`src/rtl/decode_queue.sv`:
```
// Decode stage with a small FIFO of decoded instructions between fetch and execute.
// Operands are captured from the register file in the same cycle the instruction is accepted.
module decode_queue #(
  parameter int XLEN  = 32,
  parameter int DEPTH = 2
) (
  input  logic                         clk,
  input  logic                         rst,
  input  logic                         flush,
  input  logic                         in_valid,
  output logic                         in_ready,
  input  logic [XLEN-1:0]              in_pc,
  input  logic [31:0]                  in_cmd,
  output logic [4:0]                   reg1,
  output logic [4:0]                   reg2,
  input  logic [XLEN-1:0]              reg_out1,
  input  logic [XLEN-1:0]              reg_out2,
  output logic                         out_valid,
  input  logic                         out_ready,
  output logic [XLEN-1:0]              out_pc,
  output logic [5:0]                   out_exec_command,
  output logic [5:0]                   out_alu_command,
  output logic [XLEN-1:0]              out_addr,
  output logic [XLEN-1:0]              out_rs,
  output logic [XLEN-1:0]              out_rt,
  output logic [4:0]                   out_sh,
  output logic [4:0]                   out_rd,
  output logic                         out_fmode,
  output logic [$clog2(DEPTH+1)-1:0]   count,
  output logic [31:0]                  stall_cycles
);
  localparam int CW = $clog2(DEPTH+1);
  localparam int PW = $clog2(DEPTH);
  localparam logic [CW-1:0] FULL = CW'(DEPTH);

  typedef struct packed {
    logic [XLEN-1:0] pc;
    logic [5:0]      exec;
    logic [5:0]      alu;
    logic [XLEN-1:0] addr;
    logic [XLEN-1:0] rs;
    logic [XLEN-1:0] rt;
    logic [4:0]      sh;
    logic [4:0]      rd;
    logic            fmode;
  } entry_t;

  entry_t          dec, head;
  entry_t          mem [DEPTH];
  logic [PW-1:0]   wptr, rptr;
  logic            push, pop;
  logic [5:0]      op;
  logic [XLEN-1:0] simm;

  assign op   = in_cmd[31:26];
  assign simm = {{(XLEN-16){in_cmd[15]}}, in_cmd[15:0]};

  // Branches and stores read rt from the rd field position.
  assign reg1 = in_cmd[20:16];
  assign reg2 = (in_cmd[31:27] == 5'b00010 || in_cmd[31:29] == 3'b101) ?
                in_cmd[25:21] : in_cmd[15:11];

  always_comb begin
    dec       = '0;
    dec.pc    = in_pc;
    dec.exec  = op;
    dec.rd    = in_cmd[25:21];
    dec.sh    = in_cmd[10:6];
    dec.alu   = in_cmd[5:0];
    dec.rs    = reg_out1;
    dec.rt    = reg_out2;
    dec.fmode = (op == 6'b010001);
    if (op == 6'b000010 || op == 6'b000011)
      dec.addr = {{(XLEN-28){1'b0}}, in_cmd[25:0], 2'b00};
    else if (op == 6'b000100 || op == 6'b000101)
      dec.addr = {{(XLEN-18){in_cmd[15]}}, in_cmd[15:0], 2'b00};
    else if (op == 6'b001000)
      dec.rt = simm;
    else if (op[5:2] == 4'b0011)
      dec.rt = {{(XLEN-16){1'b0}}, in_cmd[15:0]};
    else if (op[5:4] == 2'b10)
      dec.addr = reg_out1 + simm;
    else if (op == 6'b110010)
      dec.addr = {{(XLEN-28){in_cmd[25]}}, in_cmd[25:0], 2'b00};
  end

  // in_ready depends only on local state, never on out_ready.
  assign in_ready  = !rst && (count != FULL) && !flush;
  assign out_valid = (count != '0);
  assign push      = in_valid && in_ready;
  assign pop       = out_valid && out_ready && !flush;

  always_ff @(posedge clk or posedge rst) begin
    if (rst) begin
      count        <= '0;
      wptr         <= '0;
      rptr         <= '0;
      stall_cycles <= '0;
    end else begin
      if (in_valid && !in_ready && stall_cycles != '1)
        stall_cycles <= stall_cycles + 32'd1;
      if (flush) begin
        count <= '0;
        wptr  <= '0;
        rptr  <= '0;
      end else begin
        if (push) wptr <= wptr + PW'(1);
        if (pop)  rptr <= rptr + PW'(1);
        if (push && !pop)      count <= count + CW'(1);
        else if (pop && !push) count <= count - CW'(1);
      end
    end
  end

  always_ff @(posedge clk) begin
    if (push) mem[wptr] <= dec;
  end

  assign head = out_valid ? mem[rptr] : '0;

  assign out_pc           = head.pc;
  assign out_exec_command = head.exec;
  assign out_alu_command  = head.alu;
  assign out_addr         = head.addr;
  assign out_rs           = head.rs;
  assign out_rt           = head.rt;
  assign out_sh           = head.sh;
  assign out_rd           = head.rd;
  assign out_fmode        = head.fmode;
endmodule
```
`config.mk`:
```
export PLATFORM = ihp-sg13g2
export DESIGN_NAME = decode_queue
export DESIGN_NICKNAME = d
export VERILOG_FILES = /design/src/rtl/decode_queue.sv
export SDC_FILE = /design/constraint.sdc
export NUM_CORES = 1
export LEC_CHECK = 0
export BUFFER_PORTS_ARGS = -buffer_cell sg13g2_buf_4
export CORE_MARGIN = 20
export CORE_UTILIZATION = 52
export CTS_CLUSTER_DIAMETER = 80
export CTS_CLUSTER_SIZE = 6
export DETAILED_ROUTE_END_ITERATION = 6
export GPL_TIMING_DRIVEN = 0
export PLACE_DENSITY_LB_ADDON = 0.12
export SYNTH_ARGS = -nofsm -noshare
export SYNTH_HDL_FRONTEND = slang
export SYNTH_SLANG_ARGS = --single-unit
```
`constraint.sdc`:
```
create_clock -name clk -period 4.1 [get_ports clk]
set_clock_uncertainty 0.2 [all_clocks]
set_input_delay 0.205 -clock clk [delete_from_list [all_inputs] [get_ports clk]]
set_output_delay 0.205 -clock clk [all_outputs]
set_load 0.02 [all_outputs]
```
; After elaboration in Yosys (flattened, before gate mapping)
; Memory sizes are Yosys's and may differ from the RTL's.
; Index checks and enable logic that the tools add are counted.
[word_totals]
regBits = 36
ram_bits = 302
input_bits = 133
elab_cells = 66
memories = 1
[classes]
n_addsub = 6
eq_ne = 13
n_mux = 21
reduce_logical = 21
[memory_table]
columns = name, depth, word_bits, read_ports, rd_clocked_by_memory_dff, wr, line
row1 = mem, 2, 151, 1, 0, 1, 49  ; entry_t mem [DEPTH];
[op_table]
columns = operator, n
row1 = $mux 32, 10
row2 = $mux 151, 1
row3 = $add 32x1->32 const B, 1
row4 = $add 32x32->32, 1
row5 = $ne 32x32->1 const B, 1
row6 = $eq 6x2->1 const B, 2
row7 = $eq 6x3->1 const B, 2
row8 = $logic_and 1x1->1, 9
row9 = $eq 6x4->1 const B, 1
row10 = $eq 6x5->1 const B, 1
row11 = $eq 6x6->1 const B, 1
row12 = $mux 1, 6
row13 = $mux 2, 3
row14 = $reduce_bool 2->1, 3
row15 = $eq 5x2->1 const B, 1
row16 = $logic_not 1->1, 5
row17 = $mux 5, 1
row18 = $eq 4x2->1 const B, 1
row19 = $eq 3x3->1 const B, 1
row20 = $logic_or 1x1->1, 3
row21 = $reduce_bool 3->1, 1
row22 = $add 1x1->1 const B, 2
row23 = $add 2x1->2 const B, 1
row24 = $eq 2x2->1 const B, 1
row25 = other kinds (2), 2

; Longest topological paths before layout
; Gate-level depths: netlist (run 1).
[depth]
ltp_word = 9
depth_mapped = 14
ltp_nobuf = 9

; Least setup slack after synthesis (run 1)
; Ideal clock, no wire load.
[synth_path]
path_type = input to register
start = input port in_cmd[2]
end = memory mem[0][99] (netlist bit)
setup_ns = 0.135
arrival_time_ns = 1.664
t_required_ns = 3.765
setup_slack_ns = 2.102
stages = 13
cell_sequence = buf_8 -> nor2_1 -> nor4_2 -> nor3_2 -> or4_1 -> a221oi_1 -> buf_2 -> and2_2 -> buf_8 -> nand4_1 -> buf_4 -> and4_1 -> nor4_2
[synth_via]
elab_chain_len = 6
[synth_lines]
columns = item, line
row1 = start: declaration, 13  ; input logic [31:0] in_cmd,
row2 = $add 32x32->32, 82  ; dec.addr = reg_out1 + simm;
row3 = $mux 32, 81  ; else if (op[5:4] == 2'b10)
row4 = $mux 32, 79  ; else if (op[5:2] == 4'b0011)
row5 = $mux 32, 77  ; else if (op == 6'b001000)
row6 = $mux 32, 75  ; else if (op == 6'b000100 || op == 6'b000101)
row7 = $mux 32, 73  ; if (op == 6'b000010 || op == 6'b000011)
row8 = end: declaration, 49
; No other way between the ends.

; Worst setup path after layout (run 1)
[layout_path]
start = input port in_cmd[0]
end = memory mem[1][96] (netlist bit)
; Same word-level chain as after synthesis.

==> results of run 1 <==
## metal layers
layer   global-route usage  routed length [um]  vias to the layer above
Metal1                   -                   -                     8599
Metal2               0.348               47400                     8161
Metal3               0.217               40400                      635
Metal4             0.00717                4780                       11
Metal5                   0                  76                        -
## critical path: cells and delay by family
kind,cells,cell delay (ps)
buffers and inverters,7,1480
AND/OR/NAND/NOR,6,1010
AO/OA/AOI/OAI,2,300
multiplexers,1,150
## cell usage after synthesis, drive strengths merged
| library cell | n | area share |
|---|---|---|
| dfrbpq | 338 | 0.50 |
| a221oi | 8 | 0.0035 |
| xor2 | 25 | 0.011 |
| tiehi | 1 | 0.00022 |
| or3 | 2 | 0.00077 |
| nand3b | 5 | 0.0019 |
| nor2b | 9 | 0.0025 |
| o21ai | 173 | 0.048 |
| and4 | 10 | 0.0044 |
| nor2 | 78 | 0.017 |
| or2 | 14 | 0.0039 |
| or4 | 4 | 0.0018 |
| mux2 | 149 | 0.082 |
| and3 | 9 | 0.0035 |
| a21o | 15 | 0.0058 |
| nand2b | 160 | 0.044 |
| nor3 | 25 | 0.0071 |
| nand2 | 340 | 0.075 |
| nand3 | 39 | 0.011 |
| a21oi | 234 | 0.065 |
| inv | 25 | 0.0041 |
| and2 | 36 | 0.010 |
| buf | 216 | 0.056 |
| nor4 | 10 | 0.0046 |
| nand4 | 18 | 0.0059 |
| a22oi | 32 | 0.011 |
| xnor2 | 42 | 0.019 |
## cell type report
class,instances,area share
Buffer,216,0.0398
Clock buffer,81,0.0795
Clock inverter,3,0.000395
Inverter,25,0.00296
Multi-Input combinational cell,1437,0.314
Sequential cell,338,0.361
Tie cell,302,0.0477
Timing Repair Buffer,542,0.155
## worst max path at each step
| stage | to | slack, ps | cells past startpoint |
|---|---|---|---|
| 3_3_place_gp | mem[1][99] | 1770 | 14 |
| 3_5_place_dp | mem[1][100] | 1430 | 14 |
| 4_1_cts | mem[1][96] | 1080 | 16 |
| 6_report | mem[1][96] | 1030 | 16 |
| 5_1_grt | mem[1][96] | 840 | 16 |
| 2_1_floorplan | mem[0][99] | 2100 | 13 |
## power by group through the flow
stage / clock, mW / sequential (mW) / combinational, mW
5_1_grt: 4.19 / 5.44 / 1.43
4_1_cts: 4.06 / 5.41 / 1.30
6_report: 4.06 / 5.41 / 1.32
3_3_place_gp: 0 / 5.41 / 1.14
2_1_floorplan: 0 / 5.39 / 0.742
3_5_place_dp: 0 / 5.43 / 1.21
## cell families after synthesis
logic type	count (synthesis)	synth area share
compound gates	462	0.132
simple gates	759	0.194
xor+xnor	67	0.0295
mux	149	0.0821
buf+inv	241	0.0597
flops	338	0.503
other cells	1	0.000220
## stage by stage
step	std cells	hold slack [ps]	worst slack, ps	instance area [um2]
2_1_floorplan	2318	62.7	2100	35100
3_3_place_gp	2595	71.4	1770	39100
3_5_place_dp	2730	76.0	1430	40100
4_1_cts	2944	2.25	1080	45900
5_1_grt	2944	11.5	838	45900
6_report	2944	13.4	1030	45900
## registers in the layout (all words and copies together) (netlist names)
signal	flops
count	2
wptr	1
mem	302
rptr	1
stall_cycles	32
==> impl_metrics.toml, run 1 <==
[critical_path]
r2r_cells = 12
cp-start-kind = "primary input"
crit_arrival_ps = 3130
startpoint = "in_cmd[0]"
cpPeakStageDelay_ps = 400
r2r_start = "count[1]"
required_ps = 4160
crit_fanout = 8
r2r_end = "mem[1][69]"
regToRegSetupSlack_ps = 1580
crit_chain = "dlygate4sd3_1 > buf_8 > buf_1 > a22oi_1 > nor4_2 > nor3_2 > or4_1 > a221oi_1 > buf_2 > buf_8 > buf_1 > and4_1 > mux2_2 > or2_1 > nand3_1 > dlygate4sd3_1"
path_class = "primary input to register"
endpoint_kind = "register"
slowest_stage = "dlygate4sd3_1"

[floorplanning]
die-area_mm2 = 0.0851
io_pins = 330
rows = 65
fp.dieW_um = 292
die_h_um = 292
design.core.area_mm2 = 0.0617
start_util = 0.534
n_tap_cell = 0

[layout]
antenna_cells = 0
layout_common_cells = "338 x nand2_1, 338 x dfrbpq_1, 302 x buf_1, 302 x tiehi, 282 x buf_4"
fin_nets = 3069
drive_above_1_share = 0.142
area_growth_pct = 39.4
n_fill_cell = 2637
final-seq-area_mm2 = 0.0166
multi_input_area_mm2 = 0.0144
finish.utilization = 0.744

[sta]
slew_headroom = 0.837
rsz0062_at_grt = "false"
max_freq_mhz = 326
finalCriticalPeriod_ps = 3070
drv_fanout = 1
setup_tns_ps = 0
fin_crit_sh = 0.749
hold_viol = 0
tightest_slew_ps = 408
final-setup-viol-count = 0
finalMaxSlewViolations = 0

[drt]
routed_wirelength_um = 92700
via_per_inst = 5.91
ant_nets = 0
drc_errors = 0
num_vias = 17400
post_drt_wl_per_cell_um = 31.5
drt_pass1_iterations = 5
drt_iter0_markers = 1163

[clocking]
numCtsBuffers = 74
clockBufferDepth = 3
cts-htree-levels = 4
clk_latency_ps = 380
ctsResizeCount = 0
post-cts-setup-buffers = 0
clock-sinks = 338
cts.hold.buffers_added = 130
clockRootBuffer = "buf_8"
clk_pin_slew_ps = 20
cts_tree = "built"

[global_route]
grt_pass1_vias = 17700
grt_overflow = 0
antenna_found_initial = 0
grt_max_degree = 17
grt_first_pass_wirelength_um = 135000
grt_util_all_layers = 0.140

[synth]
yosys_warnings = 1
syn_inst = 2017
ys_seq_area_frac = 0.503
yosysUniqueCellTypes = 37
syn_area_mm2 = 0.0329
ys_ff_latch = 338
syn_avg_cell_area_um2 = 16.3

[power_and_ir_drop]
clkPwrFrac = 0.376
leakagePower_nw = 1380
power_density_mw_per_mm2 = 235
p_total_mw = 10.8
p_comb_frac = 0.122
internal-power_mw = 8.70
irDropWorstVdd_mv = 3.68
swShare = 0.194
p_sw_mw = 2.09
sequentialPowerShare = 0.501

[placement]
port_buffers = 277
hpwl_um = 72300
gp_congestion = 0.556

[hold_path]
worstHoldEndpoint = "mem[0][109]"
hold_path.startpoint = "in_cmd[2]"
hold_path_class = "primary input to register"
min_path_cells = 3

[run_status]
status = "finished, violations left"
violations = "fanout limit"

[job]
drv_cap = 0
No activity file was read; power rests on OpenSTA's default activity.
==> run 2: changes to the inputs <==
Clock period 4.1 ns to 2.95 ns, I/O delays scaled along.
==> run 2 against run 1 <==
The run still ends with fanout limit unresolved; clock power up 39%; cell count up 0.34%; sequential share of layout area down 0.13 points; design area up 0.36%; register-to-register slack worse by 1200 ps; critical path type unchanged; critical endpoint is now mem[1][100]; largest cell class unchanged; largest power group unchanged.
==> impl_metrics.toml, run 2 (same netlist as run 1, synthesis figures left out) <==
[run_status]
status = "finished, violations left"
violations = "fanout limit"

[layout]
antenna_cells = 0
drive_above_1_share = 0.142
reg_top3 = "mem (302), stall_cycles (32), count (2)"
finish.utilization = 0.747
area_growth_pct = 39.9
top_register = "mem"
largest_reg_flops = 302
n_fill_cell = 2624
finalNonFillerCells = 2954
fin_nets = 3079
layout_common_cells = "338 x nand2_1, 338 x dfrbpq_1, 302 x buf_1, 302 x tiehi, 282 x buf_4"

[hold_path]
min_path_cells = 3
worstHoldEndpoint = "mem[0][91]"
hold_path_class = "primary input to register"
hold_path.startpoint = "in_cmd[14]"

[clocking]
clock-sinks = 338
clockBufferDepth = 3
cts_tree = "built"
numCtsBuffers = 74
post-cts-setup-buffers = 0
clk_latency_ps = 380
cts.hold.buffers_added = 140
clockRootBuffer = "buf_8"
ctsResizeCount = 0
cts-htree-levels = 4
clk_pin_slew_ps = 20

[floorplanning]
design.core.area_mm2 = 0.0617
io_pins = 330
fp.dieW_um = 292
rows = 65
die-area_mm2 = 0.0851
n_tap_cell = 0
start_util = 0.534
die_h_um = 292

[power_and_ir_drop]
leakagePower_nw = 1370
p_sw_mw = 2.91
power_density_mw_per_mm2 = 326
clkPwrFrac = 0.376
swShare = 0.194
internal-power_mw = 12.1
p_total_mw = 15.0
sequentialPowerShare = 0.501
p_comb_frac = 0.123
irDropWorstVdd_mv = 5.07

[global_route]
grt_pass1_vias = 17700
metal3_usage = 0.218
antenna_found_initial = 0
grt_util_all_layers = 0.140
use_metal2 = 0.350
metal4_usage = 0.00717
grt_max_degree = 17
top_usage_layer = "Metal2"
grt_overflow = 0
grt_first_pass_wirelength_um = 136000

[sta]
finalCriticalPeriod_ps = 2700
fin_crit_sh = 0.917
drv_fanout = 1
tightest_slew_ps = 406
finalMaxSlewViolations = 0
hold_viol = 0
rsz0062_at_grt = "false"
final-setup-viol-count = 0
slew_headroom = 0.838
max_freq_mhz = 370
setup_tns_ps = 0

[critical_path]
critPathTopFamily = "buffers and inverters"
cp_num_buf_inv = 6
crit_chain = "dlygate4sd3_1 > buf_8 > buf_1 > a22oi_1 > nor4_2 > nor3_2 > or4_1 > a221oi_1 > buf_2 > buf_8 > buf_1 > nor2b_1 > a22oi_1 > xor2_1 > o21ai_1"
required_ps = 3020
slowest_stage = "dlygate4sd3_1"
cp-start-kind = "primary input"
endpoint_kind = "register"
r2r_cells = 12
cpPeakStageDelay_ps = 400
crit_fanout = 8
regToRegSetupSlack_ps = 410
crit_arrival_ps = 2770
r2r_end = "mem[1][69]"
path_class = "primary input to register"
r2r_start = "count[1]"

[drt]
ant_nets = 0
post_drt_wl_per_cell_um = 31.5
via_per_inst = 5.93
routed_wirelength_um = 93200
drt_iter0_markers = 1128
num_vias = 17500
drt_pass1_iterations = 4
drc_errors = 0

[placement]
port_buffers = 277
gp_congestion = 0.556
post-place-cells = 2730
hpwl_um = 72300

[job]
drv_cap = 0
==> run 2: final cells by class <==
cell class,instances,area [um2],area share
Clock buffer,81,3650,0.0793
Inverter,25,136,0.00295
Clock inverter,3,18.1,0.000394
Buffer,216,1830,0.0397
Multi-Input combinational cell,1437,14400,0.313
Sequential cell,338,16600,0.359
Tie cell,302,2190,0.0476
Timing Repair Buffer,552,7290,0.158
==> run 2: worst max path at each step <==
stage / end / from / slack [ps] / cells after the start
CTS: out_addr[14] / count[0] / 270 / 9
finish: mem[1][100] / in_cmd[0] / 250 / 15
global placement: mem[1][99] / in_cmd[12] / 680 / 14
floorplan: mem[0][99] / in_cmd[2] / 1010 / 13
detailed placement: mem[1][100] / in_cmd[0] / 340 / 14
global route: mem[1][96] / in_cmd[0] / 110 / 15
==> run 2: power groups by stage <==
stage                     registers (mW)  clock network [mW]  logic (mW)
after floorplan                     7.49                   0        1.03
after global placement              7.52                   0        1.58
after detailed placement            7.55                   0        1.68
after CTS                           7.51                5.64        1.82
after global routing                7.57                5.83        2.00
final                               7.52                5.64        1.84
==> run 2: worst reg2reg max path, stage delays in order, from the launching register on <==
cell      delay (ps)
dfrbpq_1         180
buf_2            100
nor2b_1           90
nor3_1           240
nand3_1          140
buf_1            130
buf_1            190
buf_1            280
buf_2            170
buf_1            170
buf_1            160
buf_1            210
o21ai_1          160
==> run 2: through the flow <==
step	area (um2)	hold WS, ps	setup slack, ps
floorplan	35100	62.7	1010
global placement	39100	71.4	680
detailed placement	40100	76.0	338
CTS	46100	9.64	266
global route	46100	27.6	115
finish	46100	27.2	246
==> run 2: layer usage <==
| metal | vias to the layer above | wire [um] | share of wire |
|---|---|---|---|
| Metal1 | 8619 | - | - |
| Metal2 | 8265 | 48100 | 0.52 |
| Metal3 | 618 | 40500 | 0.43 |
| Metal4 | 12 | 4480 | 0.048 |
| Metal5 | - | 105 | 0.0011 |
==> run 3: changes to the inputs <==
Settings changed: RECOVER_POWER set to 100.
==> run 3 against run 2 <==
The flow still finishes with violations (fanout limit); clock power is essentially flat; via count grew 0.12%; register-to-register slack gained 20 ps; global-route usage is the same; design area shrank 3.3%; worst setup slack lost 21 ps; die area is the same; sequential power is essentially flat; cell count is the same; clock-buffer cell count is the same; routed wire length shrank 0.11%; sequential cell count is the same; largest power group unchanged; highest routed layer unchanged.
==> impl_metrics.toml, run 3 (same netlist as run 1, synthesis figures left out) <==
[placement]
post-place-ws_ps = 338
gp_congestion = 0.556
port_buffers = 277
hpwl_um = 72300
dpl_cell_area_mm2 = 0.0401
post-place-cells = 2730

[floorplanning]
n_tap_cell = 0
start_util = 0.534
fp.dieW_um = 292
rows = 65
io_pins = 330
die_h_um = 292
die-area_mm2 = 0.0851
design.core.area_mm2 = 0.0617

[clocking]
cts-htree-levels = 4
clk_latency_ps = 380
clock-sinks = 338
cts_tree = "built"
post-cts-setup-buffers = 0
clk_pin_slew_ps = 20
clockRootBuffer = "buf_8"
numCtsBuffers = 74
clockBufferDepth = 3

[drt]
routed_wirelength_um = 93100
num_vias = 17500
ant_nets = 0
drc_errors = 0
drt_iter0_markers = 1182
drt_pass1_iterations = 4
post_drt_wl_per_cell_um = 31.5
via_per_inst = 5.94

[sta]
final-setup-viol-count = 0
max_freq_mhz = 367
rsz0062_at_grt = "false"
finalMaxSlewViolations = 0
hold_viol = 0
tightest_slew_ps = 402
finalCriticalPeriod_ps = 2730
setup_ws_ps = 225
fin_crit_sh = 0.924
setup_tns_ps = 0
hold_slack_ps = 36.8
slew_headroom = 0.840
drv_fanout = 1

[layout]
layout_common_cells = "522 x buf_1, 339 x nand2_1, 338 x dfrbpq_1"
finish.utilization = 0.722
finalNonFillerCells = 2954
mostFrequentLayoutCell = "buf_1"
largest_reg_flops = 302
area_growth_pct = 35.3
antenna_cells = 0
final-seq-area_mm2 = 0.0166
drive_above_1_share = 0.0653
n_fill_cell = 2796
top_register = "mem"
fin_nets = 3079
postLayoutCellArea_mm2 = 0.0446
reg_top3 = "mem (302), stall_cycles (32), count (2)"
multi_input_area_mm2 = 0.0144

[power_and_ir_drop]
internal-power_mw = 12.0
p_comb_frac = 0.115
power_density_mw_per_mm2 = 334
clkPwrFrac = 0.380
sequentialPowerShare = 0.505
p_sw_mw = 2.90
irDropWorstVdd_mv = 5.03
swShare = 0.195
leakagePower_nw = 1410
p_total_mw = 14.9

[critical_path]
cp-start-kind = "primary input"
slowest_stage = "dlygate4sd3_1"
critPathTopFamily = "buffers and inverters"
r2r_start = "count[0]"
cp_num_buf_inv = 6
startpoint = "in_cmd[0]"
endpoint_kind = "register"
path_class = "primary input to register"
cpPeakStageDelay_ps = 400
required_ps = 3020
crit_fanout = 8
crit_chain = "dlygate4sd3_1 > buf_8 > buf_1 > a22oi_1 > nor4_2 > nor3_1 > or4_1 > a221oi_1 > buf_2 > buf_8 > buf_1 > nor2b_1 > a22oi_1 > xor2_1 > o21ai_1"
crit_arrival_ps = 2790

[job]
drv_cap = 0

[global_route]
grt_first_pass_wirelength_um = 136000
grt_util_all_layers = 0.140
antenna_found_initial = 0
grt_pass1_vias = 17700
grt_max_degree = 17
grt_overflow = 0

[run_status]
status = "finished, violations left"
violations = "fanout limit"

[hold_path]
hold_path_class = "primary input to register"
hold_path.startpoint = "in_cmd[14]"
[run 3: worst paths after layout]
path | depth (start not counted) | slack, ps | endpoint
worst max-delay path | 15 | 220 | mem[1][100]
worst min-delay path | 3 | 40 | mem[0][91]
worst max register to register | 12 | 430 | mem[1][69]
worst min register to register | 2 | 80 | mem[0][24]
max in group asynchronous | 5 | 1690 | stall_cycles[28]
min in group asynchronous | 4 | 440 | stall_cycles[19]
[run 3: power by group through the flow]
stage          registers (mW)  logic (mW)  clock network (mW)
2_1_floorplan            7.49        1.03                   0
3_5_place_dp             7.55        1.68                   0
5_1_grt                  7.56        1.87                5.83
4_1_cts                  7.51        1.82                5.64
6_report                 7.52        1.71                5.65
3_3_place_gp             7.52        1.58                   0
[run 3: layout make-up]
cell class                 instances  share of cell area
inverter                          25             0.00305
clock inverter                     3            0.000407
timing repair buffer             552               0.131
buffer                           216              0.0395
tie                              302              0.0492
multi-input combinational       1437               0.323
sequential                       338               0.372
clock buffer                      81              0.0820
[run 3: layer usage]
metal	wire, um	part of all wire	track usage
Metal2	47800	0.51	0.350
Metal3	40500	0.44	0.218
Metal4	4660	0.050	0.00717
Metal5	84	0.00090	0
[run 3: what timing repair did]
action,CTS,global route
hold endpoints to repair,286,0
resized for setup,0,0
hold buffers,140,0
[run 3: worst reg2reg max path: cells and delay by family (launching register included)]
family                 cells  stage delay (ps)
AO/OA/AOI/OAI              1              150
buffers and inverters      8             1430
AND/OR/NAND/NOR            3              420
flip-flops                 1              180
